<file path="config.mk">
export PLATFORM = ihp-sg13g2
export DESIGN_NAME = cpu_ctrl_fsm
export DESIGN_NICKNAME = d
export VERILOG_FILES = /design/src/rtl/cpu_ctrl_pkg.sv /design/src/rtl/cpu_ctrl_decode.sv /design/src/rtl/cpu_ctrl_fsm.sv
export SDC_FILE = /design/constraint.sdc
export NUM_CORES = 1
export LEC_CHECK = 0
export BUFFER_PORTS_ARGS = -buffer_cell sg13g2_buf_4
export CAP_MARGIN = 30
export CORE_AREA = 25 25 88 91
export DETAILED_ROUTE_END_ITERATION = 10
export DIE_AREA = 0 0 113 116
export GPL_TIMING_DRIVEN = 0
export PLACE_DENSITY_LB_ADDON = 0.1
export SLEW_MARGIN = 20
export SYNTH_ARGS = -nofsm -noshare
export SYNTH_HDL_FRONTEND = slang
export SYNTH_SLANG_ARGS = --single-unit
</file>
<file path="constraint.sdc">
create_clock -name CLK -period 1.4 [get_ports CLK]
set_input_delay 0 -clock CLK [delete_from_list [all_inputs] [get_ports CLK]]
set_output_delay 0 -clock CLK [all_outputs]
set_load 0.02 [all_outputs]
</file>
<file path="src/rtl/cpu_ctrl_pkg.sv">
`default_nettype none
// ============================================================================
// Module      : cpu_ctrl_pkg
// Description : Shared types and constants for the CPU control unit:
//               FSM states, opcodes, ALU operations, next-state classes
//               produced by the decoder, and instruction field positions.
// Revision    : 1.0 - initial release
// ============================================================================
package cpu_ctrl_pkg;

    // Defaults for the control unit parameters
    localparam int c_iw_default       = 16;
    localparam int c_wait_max_default = 15;

    // Instruction field positions (16-bit instruction word)
    localparam int c_opc_msb = 15;
    localparam int c_opc_lsb = 12;
    localparam int c_rd_msb  = 11;
    localparam int c_rd_lsb  = 10;
    localparam int c_rs_msb  = 9;
    localparam int c_rs_lsb  = 8;
    localparam int c_imm_msb = 7;
    localparam int c_imm_lsb = 0;

    typedef enum logic [2:0] {
        S_IDLE   = 3'd0,
        S_FETCH  = 3'd1,
        S_DECODE = 3'd2,
        S_EXEC   = 3'd3,
        S_MEM    = 3'd4,
        S_WB     = 3'd5,
        S_HALT   = 3'd6
    } state_t;

    // Opcodes 4'hB..4'hE are intentionally absent: they decode as illegal
    typedef enum logic [3:0] {
        OP_NOP  = 4'h0,
        OP_ADD  = 4'h1,
        OP_SUB  = 4'h2,
        OP_AND  = 4'h3,
        OP_OR   = 4'h4,
        OP_ADDI = 4'h5,
        OP_LD   = 4'h6,
        OP_ST   = 4'h7,
        OP_BEQ  = 4'h8,
        OP_JMP  = 4'h9,
        OP_OUT  = 4'hA,
        OP_HALT = 4'hF
    } opcode_t;

    typedef enum logic [1:0] {
        ALU_ADD = 2'b00,
        ALU_SUB = 2'b01,
        ALU_AND = 2'b10,
        ALU_OR  = 2'b11
    } alu_op_t;

    // What the FSM does after EXEC, as classified by the decoder
    typedef enum logic [2:0] {
        NC_FETCH = 3'd0,
        NC_WB    = 3'd1,
        NC_MEM   = 3'd2,
        NC_BEQ   = 3'd3,
        NC_JMP   = 3'd4,
        NC_OUT   = 3'd5,
        NC_HALT  = 3'd6
    } nclass_t;

endpackage
`default_nettype wire

</file>
<file path="src/rtl/cpu_ctrl_decode.sv">
`default_nettype none
// ============================================================================
// Module      : cpu_ctrl_decode
// Description : Purely combinational opcode decoder. Maps the latched opcode
//               to ALU operation, ALU operand select, the post-EXEC action
//               class and an illegal-opcode flag.
// Revision    : 1.0 - initial release
// ============================================================================
module cpu_ctrl_decode
    import cpu_ctrl_pkg::*;
(
    input  logic [3:0] i_opcode,
    output alu_op_t    o_alu_op,
    output logic       o_alu_src,
    output nclass_t    o_nclass,
    output logic       o_illegal
);

    // Opcode table; undefined opcodes behave as NOP but raise o_illegal
    always_comb begin
        o_alu_op  = ALU_ADD;
        o_alu_src = 1'b0;
        o_nclass  = NC_FETCH;
        o_illegal = 1'b0;
        case (i_opcode)
            OP_NOP:  o_nclass = NC_FETCH;
            OP_ADD:  o_nclass = NC_WB;
            OP_SUB: begin
                o_alu_op = ALU_SUB;
                o_nclass = NC_WB;
            end
            OP_AND: begin
                o_alu_op = ALU_AND;
                o_nclass = NC_WB;
            end
            OP_OR: begin
                o_alu_op = ALU_OR;
                o_nclass = NC_WB;
            end
            OP_ADDI: begin
                o_alu_src = 1'b1;
                o_nclass  = NC_WB;
            end
            // Address is rs + imm for both memory operations
            OP_LD, OP_ST: begin
                o_alu_src = 1'b1;
                o_nclass  = NC_MEM;
            end
            OP_BEQ:  o_nclass = NC_BEQ;
            OP_JMP:  o_nclass = NC_JMP;
            OP_OUT:  o_nclass = NC_OUT;
            OP_HALT: o_nclass = NC_HALT;
            default: o_illegal = 1'b1;
        endcase
    end

endmodule
`default_nettype wire

</file>
<file path="src/rtl/cpu_ctrl_fsm.sv">
`default_nettype none
// ============================================================================
// Module      : cpu_ctrl_fsm
// Description : Multi-cycle control unit for the 8-bit CPU datapath. Fetches
//               instructions over a req/ready handshake, decodes them and
//               drives datapath enables/selects per state. A wait counter
//               halts the core with bus_err when memory stalls too long.
//               Optional retired-instruction counter: CPU_CTRL_PERF_EN.
// Revision    : 1.0 - initial release
// ============================================================================
module cpu_ctrl_fsm
    import cpu_ctrl_pkg::*;
#(
    parameter int IW       = c_iw_default,
    parameter int WAIT_MAX = c_wait_max_default
) (
    input  logic          CLK,
    input  logic          reset,
    input  logic [IW-1:0] instr,
    input  logic          zero,
    input  logic          mem_ready,
    output logic          mem_req,
    output logic          mem_we,
    output logic          addr_sel,
    output logic          ir_load,
    output logic          pc_inc,
    output logic          pc_load,
    output logic          reg_we,
    output logic          wb_sel,
    output logic          alu_src,
    output logic [1:0]    alu_op,
    output logic          out_en,
    output logic          halted,
    output logic          illegal,
    output logic          bus_err
`ifdef CPU_CTRL_PERF_EN
    ,
    output logic [15:0]   instr_count
`endif
);

    localparam int                  c_wait_w    = $clog2(WAIT_MAX + 1);
    localparam logic [c_wait_w-1:0] c_wait_last = c_wait_w'(WAIT_MAX - 1);

    state_t              r_state;
    state_t              w_next_state;
    logic [3:0]          r_opcode;
    logic [c_wait_w-1:0] r_wait;
    logic                r_bus_err;
    logic                w_timeout;
    logic                w_is_ld;

    alu_op_t             w_dec_alu_op;
    logic                w_dec_alu_src;
    nclass_t             w_dec_nclass;
    logic                w_dec_illegal;

    // Operand fields are consumed by the datapath, not by the controller
    logic                w_unused_fields;
    assign w_unused_fields = ^instr[c_rd_msb:c_imm_lsb];

    cpu_ctrl_decode u_decode (
        .i_opcode  (r_opcode),
        .o_alu_op  (w_dec_alu_op),
        .o_alu_src (w_dec_alu_src),
        .o_nclass  (w_dec_nclass),
        .o_illegal (w_dec_illegal)
    );

    assign w_is_ld = (r_opcode == OP_LD);

    // Timeout fires on the WAIT_MAX-th consecutive unanswered request cycle
    assign w_timeout = ((r_state == S_FETCH) || (r_state == S_MEM)) &&
                       !mem_ready && (r_wait == c_wait_last);

    assign bus_err = r_bus_err;

    // State register
    always_ff @(posedge CLK or negedge reset) begin
        if (!reset) begin
            r_state <= S_IDLE;
        end else begin
            r_state <= w_next_state;
        end
    end

    // Opcode is captured on the completing FETCH handshake only
    always_ff @(posedge CLK or negedge reset) begin
        if (!reset) begin
            r_opcode <= 4'h0;
        end else if ((r_state == S_FETCH) && mem_ready) begin
            r_opcode <= instr[c_opc_msb:c_opc_lsb];
        end
    end

    // Counts stalled request cycles; any other cycle clears it, so every
    // entry into FETCH or MEM starts from zero
    always_ff @(posedge CLK or negedge reset) begin
        if (!reset) begin
            r_wait <= '0;
        end else if (mem_req && !mem_ready) begin
            r_wait <= r_wait + c_wait_w'(1);
        end else begin
            r_wait <= '0;
        end
    end

    // Sticky bus-error flag, cleared only by reset
    always_ff @(posedge CLK or negedge reset) begin
        if (!reset) begin
            r_bus_err <= 1'b0;
        end else if (w_timeout) begin
            r_bus_err <= 1'b1;
        end
    end

`ifdef CPU_CTRL_PERF_EN
    logic [15:0] r_instr_count;
    assign instr_count = r_instr_count;

    // Retired-instruction counter: one per EXEC cycle, saturating
    always_ff @(posedge CLK or negedge reset) begin
        if (!reset) begin
            r_instr_count <= 16'h0000;
        end else if ((r_state == S_EXEC) && (r_instr_count != 16'hFFFF)) begin
            r_instr_count <= r_instr_count + 16'd1;
        end
    end
`endif

    // Next-state and datapath control decode
    always_comb begin
        w_next_state = r_state;
        mem_req      = 1'b0;
        mem_we       = 1'b0;
        addr_sel     = 1'b0;
        ir_load      = 1'b0;
        pc_inc       = 1'b0;
        pc_load      = 1'b0;
        reg_we       = 1'b0;
        wb_sel       = 1'b0;
        alu_src      = 1'b0;
        alu_op       = 2'b00;
        out_en       = 1'b0;
        halted       = 1'b0;
        illegal      = 1'b0;
        case (r_state)
            S_IDLE: begin
                w_next_state = S_FETCH;
            end
            S_FETCH: begin
                mem_req = 1'b1;
                if (mem_ready) begin
                    ir_load      = 1'b1;
                    pc_inc       = 1'b1;
                    w_next_state = S_DECODE;
                end else if (w_timeout) begin
                    w_next_state = S_HALT;
                end
            end
            S_DECODE: begin
                w_next_state = S_EXEC;
            end
            S_EXEC: begin
                alu_op  = w_dec_alu_op;
                alu_src = w_dec_alu_src;
                illegal = w_dec_illegal;
                case (w_dec_nclass)
                    NC_WB:   w_next_state = S_WB;
                    NC_MEM:  w_next_state = S_MEM;
                    NC_HALT: w_next_state = S_HALT;
                    NC_BEQ: begin
                        pc_load      = zero;
                        w_next_state = S_FETCH;
                    end
                    NC_JMP: begin
                        pc_load      = 1'b1;
                        w_next_state = S_FETCH;
                    end
                    NC_OUT: begin
                        out_en       = 1'b1;
                        w_next_state = S_FETCH;
                    end
                    default: w_next_state = S_FETCH;
                endcase
            end
            S_MEM: begin
                mem_req  = 1'b1;
                addr_sel = 1'b1;
                mem_we   = (r_opcode == OP_ST);
                if (mem_ready) begin
                    w_next_state = w_is_ld ? S_WB : S_FETCH;
                end else if (w_timeout) begin
                    w_next_state = S_HALT;
                end
            end
            S_WB: begin
                reg_we       = 1'b1;
                wb_sel       = w_is_ld;
                alu_op       = w_dec_alu_op;
                alu_src      = w_dec_alu_src;
                w_next_state = S_FETCH;
            end
            S_HALT: begin
                halted = 1'b1;
            end
            default: begin
                w_next_state = S_IDLE;
            end
        endcase
    end

endmodule
`default_nettype wire

</file>
Word-level counts from Yosys, hierarchy flattened
Cells that the tools add are included.
{"block": "totals", "ff_bits": 12, "latchBits": 0, "mem_bits_rw": 0, "rom_bits": 0, "in_bits": 20, "out_inout_bits": 15, "word_cells": 70, "n_memories": 0}
{"block": "op_classes", "add_sub_neg": 1, "mul": 0, "n_div": 0, "n_lt_le_gt_ge": 0, "eq_ne": 24, "n_shift": 0, "n_mux": 26, "bitwise_logic": 0, "reduce_logical": 15}
{"operator": "$pmux W3 S6", "n": 2}
{"operator": "$eq A4 B4 Y1 const B", "n": 5}
{"operator": "$eq A3 B3 Y1 const B", "n": 6}
{"operator": "$eq A4 B3 Y1 const B", "n": 4}
{"operator": "$mux W1", "n": 15}
{"operator": "$eq A3 B2 Y1 const B", "n": 4}
{"operator": "$mux W3", "n": 4}
{"operator": "$reduce_or A12 Y1", "n": 1}
{"operator": "$pmux W3 S3", "n": 1}
{"operator": "$eq A4 B2 Y1 const B", "n": 2}
{"operator": "$reduce_or A2 Y1", "n": 4}
{"operator": "$eq A3 B1 Y1 const B", "n": 2}
{"operator": "$pmux W2 S3", "n": 1}
{"operator": "$reduce_or A5 Y1", "n": 1}
{"operator": "$add A4 B1 Y4 const B", "n": 1}
{"operator": "$eq A4 B1 Y1 const B", "n": 1}
{"operator": "$logic_and A1 B1 Y1", "n": 4}
{"operator": "$logic_not A4 Y1", "n": 1}
{"operator": "$mux W4", "n": 1}
{"operator": "$logic_not A3 Y1", "n": 1}
{"operator": "$reduce_or A3 Y1", "n": 1}
{"operator": "$mux W2", "n": 1}
{"operator": "$pmux W1 S2", "n": 1}
{"operator": "$logic_not A1 Y1", "n": 1}
{"operator": "$logic_or A1 B1 Y1", "n": 1}

Logic depth before layout (Yosys ltp)
Gate-level depths: netlist (run 1).
{"block": "logic_depth", "ltp_word": 7, "depth_mapped": 6, "mapped_depth_nobuf": 4}

Hierarchy
Synthesis (run 1) repeated with hierarchy kept, for this count alone.
{"block": "hier_totals", "cells_unflattened": 112, "hier_area_um2": 1609.3}
{"mod": "cpu_ctrl_fsm", "instances": 1, "cells_per_inst": 86, "area_per_inst_um2": 1304.5}
{"mod": "cpu_ctrl_decode", "instances": 1, "cells_per_inst": 26, "area_per_inst_um2": 304.8}

Least setup slack after synthesis (run 1)
Ideal clock, no wire load.
{"block": "synth_timing", "path_kind": "register to register", "startpoint": "register r_state[0]", "endpoint": "register r_opcode[2]", "setup_ns": 0.122, "t_arrival_ns": 0.809, "required_ns": 1.278, "setup_slack_ns": 0.468, "path_stages_with_launch": 7, "cell_sequence": "dfrbpq_1 -> buf_16 -> nor2b_2 -> and2_1 -> and2_2 -> buf_8 -> mux2_1"}
{"block": "synth_between", "elab_chain_cells": 2}
{"item": "from (decl)", "line_no": "cpu_ctrl_fsm.sv:45", "text": "state_t r_state;"}
{"item": "from (signal assigned)", "line_no": "cpu_ctrl_fsm.sv:83", "text": "r_state <= w_next_state;"}
{"item": "$eq A3 B1 Y1", "line_no": "cpu_ctrl_fsm.sv:91", "text": "end else if ((r_state == S_FETCH) && mem_ready) begin"}
{"item": "$logic_and A1 B1 Y1", "line_no": "cpu_ctrl_fsm.sv:91"}
{"item": "to (signal assigned)", "line_no": "cpu_ctrl_fsm.sv:92", "text": "r_opcode <= instr[c_opc_msb:c_opc_lsb];"}
{"item": "to (decl)", "line_no": "cpu_ctrl_fsm.sv:47", "text": "logic [3:0] r_opcode;"}
Every way passes these cells.
A chain may end at the register's enable or synchronous reset.

Final worst setup path (run 1)
{"block": "layout_timing", "startpoint": "register r_state[0]", "endpoint": "output port pc_inc"}
{"block": "layout_between", "elab_chain_cells": 2}
{"item": "$eq A3 B1 Y1", "line_no": "cpu_ctrl_fsm.sv:147", "text": "case (r_state)"}
{"item": "$mux W1", "line_no": "cpu_ctrl_fsm.sv:147"}
{"item": "to (decl)", "line_no": "cpu_ctrl_fsm.sv:26", "text": "output logic pc_inc,"}
Every way passes these cells.

==> metrics.csv, run 1 <==
stage;metric;value;unit
drt;viasPerCell;5.339;
worst_setup_path;crit_arrival;1.26;ns
die;fp.dieW;113;um
sta;tightest_slew;0.2085;ns
yosys;syn_nets;114;
yosys;synthTopCellsByCount;dfrbpq_1 (12), nor2_1 (9), nand2_1 (8), o21ai_1 (8), and2_1 (7);
sta;slew_headroom;0.9168;
worst_setup_path;r2r_cells;7;
sta;finalSetupViolations;0;
die;start_util;0.3606;
sta;rsz0062_at_grt;no;
worst_hold_path;min_path_cells;2;
yosys;synth.area.top_cells;dfrbpq_1 (41%), mux2_1 (5.0%), o21ai_1 (5.0%);
grt;antenna_found_initial;0;
worst_hold_path;min_to;r_opcode[1];
clock_network;tritoncts;done;
sta;hold_viol;0;
sta;finClkSkew;0.007350;ns
drt;drtAntennaViolNets;0;
clock_network;numCtsBuffers;3;
placement;portBuffers;22;
placement;hpwlAfterDp;2306;um
worst_setup_path;critPathMaxStageDelay;0.23;ns
drt;drc;0;
grt;grt_max_degree;9;
worst_setup_path;crit_chain;buf_16 > buf_1 > nor2b_2 > and2_1 > and2_2 > buf_8 > buf_1 > buf_4;
sta;tns;0;ns
power;power_leakage;145.6;nW
outcome;status;finished, final reports clean;
worst_setup_path;cp-end-kind;output pin;
sta;max_freq;0.7954;GHz
clock_network;cts-root-buf;buf_2;
drt;drtIter0Drc;18;
yosys;avgSynthCellArea;15.38;um^2
drt;wl_per_cell;21.83;um
worst_setup_path;crit_type;register to output pin;
yosys;ys_ff_latch;12;
yosys;ys_seq_area_frac;0.4065;
power;power_density;835.0;nW/um^2
clock_network;ctsLongestPathBuffers;2;
sta;post-route-period-util;0.8980;
die;taps;0;
die;coreArea;4010;um^2
finish;n_antenna_cell;0;
yosys;synth.largest_area_cell;dfrbpq_1;
worst_hold_path;holdCritStartpoint;instr[13];
clock_network;cts_setup_buffers;0;
drt;routed-wl-metal4;0;um
power;vdd_drop_max;0.007596;V
die;die_h;116;um
yosys;netlist_instances;94;
placement;place_congestion;0.5010;
grt;first_global_vias;731;
yosys;yosysWarnings;1;
finish;drive_above_1_share;0.2598;
sta;slew_viol_final;0;
yosys;synthDistinctLibCells;31;
worst_setup_path;crit_buf_inv;5;
job;max_cap_violations;0;
sta;drv_fanout;0;
yosys;synth_top_area_share;0.4065;
clock_network;clk_latency;0.17;ns
grt;track_usage;0.03115;
yosys;yosysMostFrequentCell;dfrbpq_1;
worst_setup_path;crit_required;1.40;ns
worst_setup_path;cp_max_fo;8;
worst_setup_path;cp_top_family;buffers and inverters;
clock_network;cts_resized;0;
clock_network;cts.sinks;12;
die;die_area;13110;um^2
clock_network;postCtsHoldBufs;1;
worst_hold_path;hold_path_class;primary input to register;
worst_setup_path;r2r_start;r_state[0];
die;top_level_ports;35;
worst_setup_path;r2r_end;r_opcode[3];
clock_network;path_clk_slew;0.07;ns
worst_setup_path;crit_path_top_delay_cell;dfrbpq_1;
worst_setup_path;path_common_cell;buf_1;
sta;fin_crit;1.257;ns
finish;synthToLayoutAreaGrowth;28.61;%
worst_setup_path;rrSetupSlack;0.21;ns
drt;drtPass1Iterations;4;
die;rows;17;
worst_setup_path;crit_path_start_kind;register;
drt;num_vias;678;
drt;wl_metal3;1277;um
drt;wl_metal2;1494;um
power;total_power;1.553;mW
finish;finalNetCount;149;
grt;grt_pass1_wl;4528;um
yosys;synth_ff_type;dfrbpq_1;
clock_network;htreeDepth;1;
drt;drt-total-wl;2772;um
grt;grt-ovfl-total;0;
yosys;synth_area;1446;um^2
==> registers in the layout, summed over array words and instances, names as in the netlist <==
register and cells:
bus_err 1, r_state 3, r_opcode 4, r_wait 4
==> placed cells by master, fill, tap and decap left out, types with 4 or more instances in the layout <==
cell type | netlist | routed
inv_1 | 4 | 4
buf_1 | 3 | 10
nand2_1 | 8 | 8
nor3_1 | 4 | 4
nand2b_1 | 4 | 4
o21ai_1 | 8 | 8
buf_2 | 1 | 4
buf_4 | 0 | 22
nor2_1 | 9 | 9
and2_1 | 7 | 7
mux2_1 | 4 | 4
dfrbpq_1 | 12 | 12
==> per-stage QoR <==
step	setup WS [ns]	cell area [um^2]	cells	hold WS, ns	util
2_1_floorplan	0.4681	1446	94	0.08094	-
3_3_place_gp	0.4254	1765	116	0.1759	0.4403
3_5_place_dp	0.2329	1816	123	0.1839	0.4529
4_1_cts	0.1293	1860	127	0.01331	0.4638
5_1_grt	0.05858	1860	127	0.0003201	0.4638
6_report	0.1427	1860	127	0.02194	0.4638
==> power breakdown <==
group | total [mW] | switching (mW) | internal (mW)
Combinational | 0.772 | 0.375 | 0.398
Clock | 0.107 | 0.0645 | 0.0428
Sequential | 0.673 | 0.0622 | 0.611
==> worst max path at each step <==
stage / from / end / slack (ns) / depth (start not counted)
after global placement: r_state[0] / r_opcode[0] / 0.43 / 6
after floorplan: r_state[0] / r_opcode[2] / 0.47 / 6
after detailed placement: r_state[0] / r_opcode[3] / 0.23 / 7
after global routing: r_state[0] / pc_inc / 0.06 / 8
final: r_state[0] / pc_inc / 0.14 / 8
after CTS: r_state[0] / pc_inc / 0.13 / 8
==> per-layer routing <==
metal   global-route usage  part of all wire  vias up
Metal5                   0                 0        -
Metal4                   0                 0        0
Metal3             0.05459              0.46        0
Metal2             0.07138              0.54      286
Metal1                   -                 -      392
==> cell families after synthesis <==
group | after synthesis | synth area share
compound gates | 16 | 0.1129
flops | 12 | 0.4065
mux | 4 | 0.05019
simple gates | 45 | 0.2786
buf+inv | 11 | 0.09160
xor+xnor | 6 | 0.06023
==> area by class of cell <==
type | count | area [um^2]
fill | 252 | 2150
inverter | 5 | 32.66
sequential | 12 | 587.9
timing repair buffer | 30 | 386.5
clock buffer | 3 | 27.22
buffer | 6 | 99.79
multi-input combinational | 71 | 725.8
Note: power is estimated with default switching activity, not from simulation.
==> run 2, diff against run 1 <==
==> constraint.sdc (replaced) <==
create_clock -name CLK -period 1.4 [get_ports CLK]
set_input_delay 0.14 -clock CLK [delete_from_list [all_inputs] [get_ports CLK]]
set_output_delay 0.14 -clock CLK [all_outputs]
set_load 0.02 [all_outputs]
==> run 2 against run 1 <==
  * Utilization shrank 0.27 points
  * Sequential power barely moved
  * Global-route usage is essentially flat
  * Clock skew about the same
  * First-iteration DRC count increased by 50%
  * Via count grew 0.15%
  * Sequential share of layout area is 0.28 points higher
  * Worst hold slack improved by 0.12 ns
  * Wire length is 0.29% lower
  * Design area decreased by 0.59%
  * Setup slack got worse by 0.050 ns
  * Critical path depth did not move
  * Largest cell class unchanged
==> metrics.csv, run 2 (synthesis results as in run 1) <==
stage;metric;value;unit
outcome;status;finished, final reports clean;
worst_setup_path;crit_arrival;1.17;ns
drt;wl_per_cell;21.94;um
power;vdd_drop_max;0.008014;V
sta;hold_viol;0;
finish;final_cell_mix;buf_4 (22), dfrbpq_1 (11), nor2_1 (9);
finish;layout_commonest_cell;buf_4;
clock_network;path_clk_slew;0.07;ns
sta;slew_viol_final;0;
clock_network;tritoncts;done;
die;taps;0;
drt;routed-wl-metal4;4;um
drt;drt-total-wl;2764;um
sta;tightest_slew;0.2084;ns
finish;multi_input_area;725.8;um^2
grt;grt-ovfl-total;0;
placement;portBuffers;22;
clock_network;ctsLongestPathBuffers;2;
sta;tns;0;ns
die;top_level_ports;35;
clock_network;cts-root-buf;buf_2;
clock_network;htreeDepth;1;
worst_setup_path;critPathMaxStageDelay;0.22;ns
power;power_density;845.0;nW/um^2
die;fp.dieW;113;um
sta;finClkSkew;0.007356;ns
sta;rsz0062_at_grt;no;
drt;drtIter0Drc;27;
grt;track_usage;0.03076;
clock_network;postCtsHoldBufs;0;
drt;drtPass1Iterations;3;
grt;grt_pass1_wl;4464;um
placement;place_congestion;0.5010;
drt;drtAntennaViolNets;0;
sta;slew_headroom;0.9169;
drt;drc;0;
sta;finalSetupViolations;0;
drt;wl_metal3;1277;um
die;coreArea;4010;um^2
drt;viasPerCell;5.389;
die;die_h;116;um
finish;synthToLayoutAreaGrowth;27.85;%
finish;top_regs;r_opcode: 4 flops, r_wait: 4 flops, r_state: 3 flops;
worst_setup_path;crit_path_start_kind;register;
grt;grt_max_degree;9;
worst_setup_path;cp-end-kind;output pin;
finish;n_antenna_cell;0;
power;power_leakage;145.4;nW
worst_setup_path;crit_type;register to output pin;
finish;drive_above_1_share;0.2857;
worst_hold_path;hold_path_class;primary input to register;
drt;wl_metal2;1483;um
job;max_cap_violations;0;
die;die_area;13110;um^2
die;rows;17;
sta;max_freq;0.7648;GHz
worst_setup_path;cp_max_fo;8;
sta;drv_fanout;0;
clock_network;clk_latency;0.17;ns
clock_network;cts.sinks;12;
grt;first_global_vias;724;
placement;hpwlAfterDp;2306;um
drt;num_vias;679;
sta;post-route-period-util;0.9339;
worst_setup_path;crit_required;1.26;ns
finish;nFillCells;256;
finish;register_area;589.7;um^2
worst_setup_path;crit_chain;buf_16 > buf_2 > nor2b_2 > and2_1 > and2_2 > buf_8 > buf_1 > buf_4;
clock_network;numCtsBuffers;3;
worst_setup_path;crit_path_top_delay_cell;dfrbpq_2;
die;start_util;0.3606;
finish;finalNetCount;148;
sta;fin_crit;1.307;ns
sta;fin_hold_ws;0.1374;ns
grt;antenna_found_initial;0;
run 2: cell types whose count changed in the layout (fill, tap and decap cells not counted):
cell and delta:
dfrbpq_1 -1, buf_1 -2, buf_2 +2, dfrbpq_2 +1, dlygate4sd3_1 -1
run 2: path summary, 6_finish.rpt:
kind	to	slack, ns	startpoint	depth (start not counted)
max reg2reg	r_opcode[3]	0.30	r_state[0]	7
min reg2reg	bus_err	0.30	bus_err	1
max	pc_inc	0.09	r_state[0]	8
min	r_state[2]	0.14	mem_ready	2
max in group asynchronous	r_opcode[2]	0.99	reset	2
min in group asynchronous	r_state[0]	0.29	reset	2
run 2: layer usage:
layer,vias to the layer above,GRT usage,part of all wire
Metal5,-,0,0
Metal4,0,0,0.0014
Metal3,2,0.05431,0.46
Metal2,289,0.06997,0.54
Metal1,388,-,-
run 2: timing repair:
action	4_1_cts	5_1_grt
gates cloned	0	0
setup buffers	0	0
resized for setup	1	2
endpoints found under the hold margin	0	0
endpoints found under the setup margin	1	6
run 2: area by class of cell:
| type | count | area share |
|---|---|---|
| timing repair buffer | 29 | 0.2022 |
| inverter | 5 | 0.01766 |
| sequential | 12 | 0.3189 |
| buffer | 6 | 0.05397 |
| clock buffer | 3 | 0.01472 |
| multi-input combinational | 71 | 0.3925 |
run 2: critical path: cells and delay by family, from the launching register on:
kind | cells | cell delay (ns)
flops | 1 | 0.22
simple gates | 3 | 0.36
buf+inv | 5 | 0.41
run 2: stage by stage:
step,instance area [um^2],cells,power (mW),setup WS [ns],utilization
2_1_floorplan,1446,94,1.219,0.4304,-
3_3_place_gp,1765,116,1.431,0.3954,0.4403
3_5_place_dp,1816,123,1.460,0.2042,0.4529
4_1_cts,1845,126,1.572,0.03706,0.4602
5_1_grt,1849,126,1.678,0.01012,0.4611
6_report,1849,126,1.562,0.09251,0.4611
run 2: where the power goes:
group	switching [mW]	total, mW	internal, mW
Sequential	0.0620	0.676	0.614
Combinational	0.377	0.779	0.402
Clock	0.0646	0.107	0.0428
==> run 3, diff against run 2 <==
--- a/config.mk
+++ b/config.mk
@@ -5,11 +5,13 @@
 export SDC_FILE = /design/constraint.sdc
 export NUM_CORES = 1
 export LEC_CHECK = 0
-export BUFFER_PORTS_ARGS = -buffer_cell sg13g2_buf_4
 export CAP_MARGIN = 30
+export CELL_PAD_IN_SITES_DETAIL_PLACEMENT = 0
+export CELL_PAD_IN_SITES_GLOBAL_PLACEMENT = 1
 export CORE_AREA = 25 25 88 91
 export DETAILED_ROUTE_END_ITERATION = 10
 export DIE_AREA = 0 0 113 116
+export DONT_BUFFER_PORTS = 1
 export GPL_TIMING_DRIVEN = 0
 export PLACE_DENSITY_LB_ADDON = 0.1
 export SLEW_MARGIN = 20
==> run 3 against run 2 <==
  * Die area unchanged
  * Highest routed layer is now Metal3
  * Combinational power is 9.6% lower
  * Critical path depth is 4 lower
==> metrics.csv, run 3 (synthesis results as in run 1) <==
stage;metric;value;unit
die;start_util;0.3606;
drt;wl_metal3;1232;um
sta;slew_viol_final;0;
worst_hold_path;hold_path_class;primary input to register;
sta;layout_setup_ws;0.1170;ns
sta;slew_headroom;0.8638;
drt;drtIter0Drc;38;
sta;hold_viol;0;
placement;portBuffers;0;
drt;top_layer;Metal3;
worst_setup_path;crit_chain;buf_2 > buf_2 > nand4_1 > nor3_1;
worst_setup_path;crit_required;1.26;ns
drt;drtAntennaViolNets;0;
power;vdd_drop_max;0.003401;V
sta;rsz0062_at_grt;yes;
worst_setup_path;crit_type;register to output pin;
sta;post-route-period-util;0.9165;
drt;drt-total-wl;2737;um
grt;first_global_vias;641;
worst_setup_path;critPathMaxStageDelay;0.34;ns
clock_network;postCtsHoldBufs;0;
placement;place_congestion;0.4860;
sta;finClkSkew;0.01028;ns
clock_network;clk_latency;0.17;ns
finish;final_cell_mix;dfrbpq_1 (11), nor2_1 (9), nand2_1 (8), o21ai_1 (8), and2_1 (7);
outcome;status;finished, final reports clean;
drt;wl_metal2;1505;um
power;power_density;963.1;nW/um^2
die;rows;17;
finish;top_regs;r_opcode: 4 flops, r_wait: 4 flops, r_state: 3 flops;
drt;routed-wl-metal4;0;um
placement;hpwlAfterDp;2202;um
die;fp.dieW;113;um
drt;num_vias;580;
worst_setup_path;crit_path_start_kind;register;
worst_setup_path;crit_path_top_delay_cell;nor3_1;
sta;fin_crit;1.283;ns
finish;finalNetCount;124;
clock_network;numCtsBuffers;3;
sta;drv_fanout;0;
die;die_area;13110;um^2
placement;place_ws;0.1447;ns
sta;tightest_slew;0.3415;ns
die;coreArea;4010;um^2
clock_network;ctsLongestPathBuffers;2;
power;power_leakage;159.7;nW
worst_setup_path;r2r_cells;6;
drt;drc;0;
sta;finalSetupViolations;0;
clock_network;path_clk_slew;0.07;ns
die;die_h;116;um
clock_network;cts-root-buf;buf_2;
finish;drive_above_1_share;0.1765;
grt;grt-ovfl-total;0;
clock_network;cts.sinks;12;
sta;max_freq;0.7794;GHz
finish;n_antenna_cell;0;
grt;antenna_found_initial;0;
clock_network;tritoncts;done;
worst_setup_path;path_common_cell;buf_2;
finish;layout_commonest_cell;dfrbpq_1;
job;max_cap_violations;0;
drt;viasPerCell;5.686;
finish;synthToLayoutAreaGrowth;7.277;%
worst_hold_path;min_path_cells;1;
finish;nFillCells;260;
drt;drtPass1Iterations;3;
worst_setup_path;cp_max_fo;8;
sta;tns;0;ns
clock_network;htreeDepth;1;
grt;grt_pass1_wl;4269;um
clock_network;cts_setup_buffers;0;
die;taps;0;
grt;track_usage;0.02998;
die;top_level_ports;35;
drt;wl_per_cell;26.83;um
worst_setup_path;cp-end-kind;output pin;
grt;grt_max_degree;13;
worst_setup_path;crit_arrival;1.14;ns
[run 3: repair_timing]
action                                  CTS  global route
resized for setup                         1             6
endpoints found under the setup margin    1             7
pin swaps                                 0             1
hold endpoints to repair                  0             0
[run 3: power breakdown]
part / switching [mW] / total, mW / internal, mW
logic: 0.380 / 0.704 / 0.324
clock network: 0.0664 / 0.109 / 0.0429
registers: 0.0669 / 0.681 / 0.614
total: 0.514 / 1.49 / 0.980
[run 3: through the flow]
step / hold WS (ns) / cell area (um^2) / total power, mW / util / cells
6_report: 0.04005 / 1551 / 1.494 / 0.3869 / 102
5_1_grt: 0.02209 / 1551 / 1.604 / 0.3869 / 102
4_1_cts: 0.03750 / 1520 / 1.481 / 0.3792 / 102
3_5_place_dp: 0.2271 / 1482 / 1.363 / 0.3697 / 99
3_3_place_gp: 0.2252 / 1446 / 1.339 / 0.3606 / 94
2_1_floorplan: 0.2209 / 1446 / 1.219 / - / 94
[run 3: layout make-up]
class / count / area [um^2] / area share
Sequential cell: 12 / 589.7 / 0.3801
Buffer: 6 / 99.79 / 0.06433
Clock buffer: 3 / 27.22 / 0.01754
Inverter: 5 / 32.66 / 0.02105
Timing Repair Buffer: 5 / 39.92 / 0.02573
Multi-Input combinational cell: 71 / 762.0 / 0.4912
[run 3: final timing paths]
kind	slack, ns	to	start
worst max-delay path	0.12	out_en	r_state[1]
max in group asynchronous	1.31	r_opcode[2]	reset
worst min-delay path	0.04	r_state[2]	mem_ready
worst min register to register	0.31	r_wait[0]	r_wait[0]
min in group asynchronous	0.06	r_wait[3]	reset
worst max register to register	0.29	bus_err	r_state[0]
[run 3: layer usage]
metal,GRT usage,vias to the layer above
Metal5,0,-
Metal4,0,0
Metal3,0.05123,0
Metal2,0.07032,241
Metal1,-,339
[run 3: worst max-delay path: cells and delay by family (launching register included)]
family                 cells  cell delay, ns
and+or+nand+nor            2            0.54
buffers and inverters      2            0.22
DFF                        1            0.21
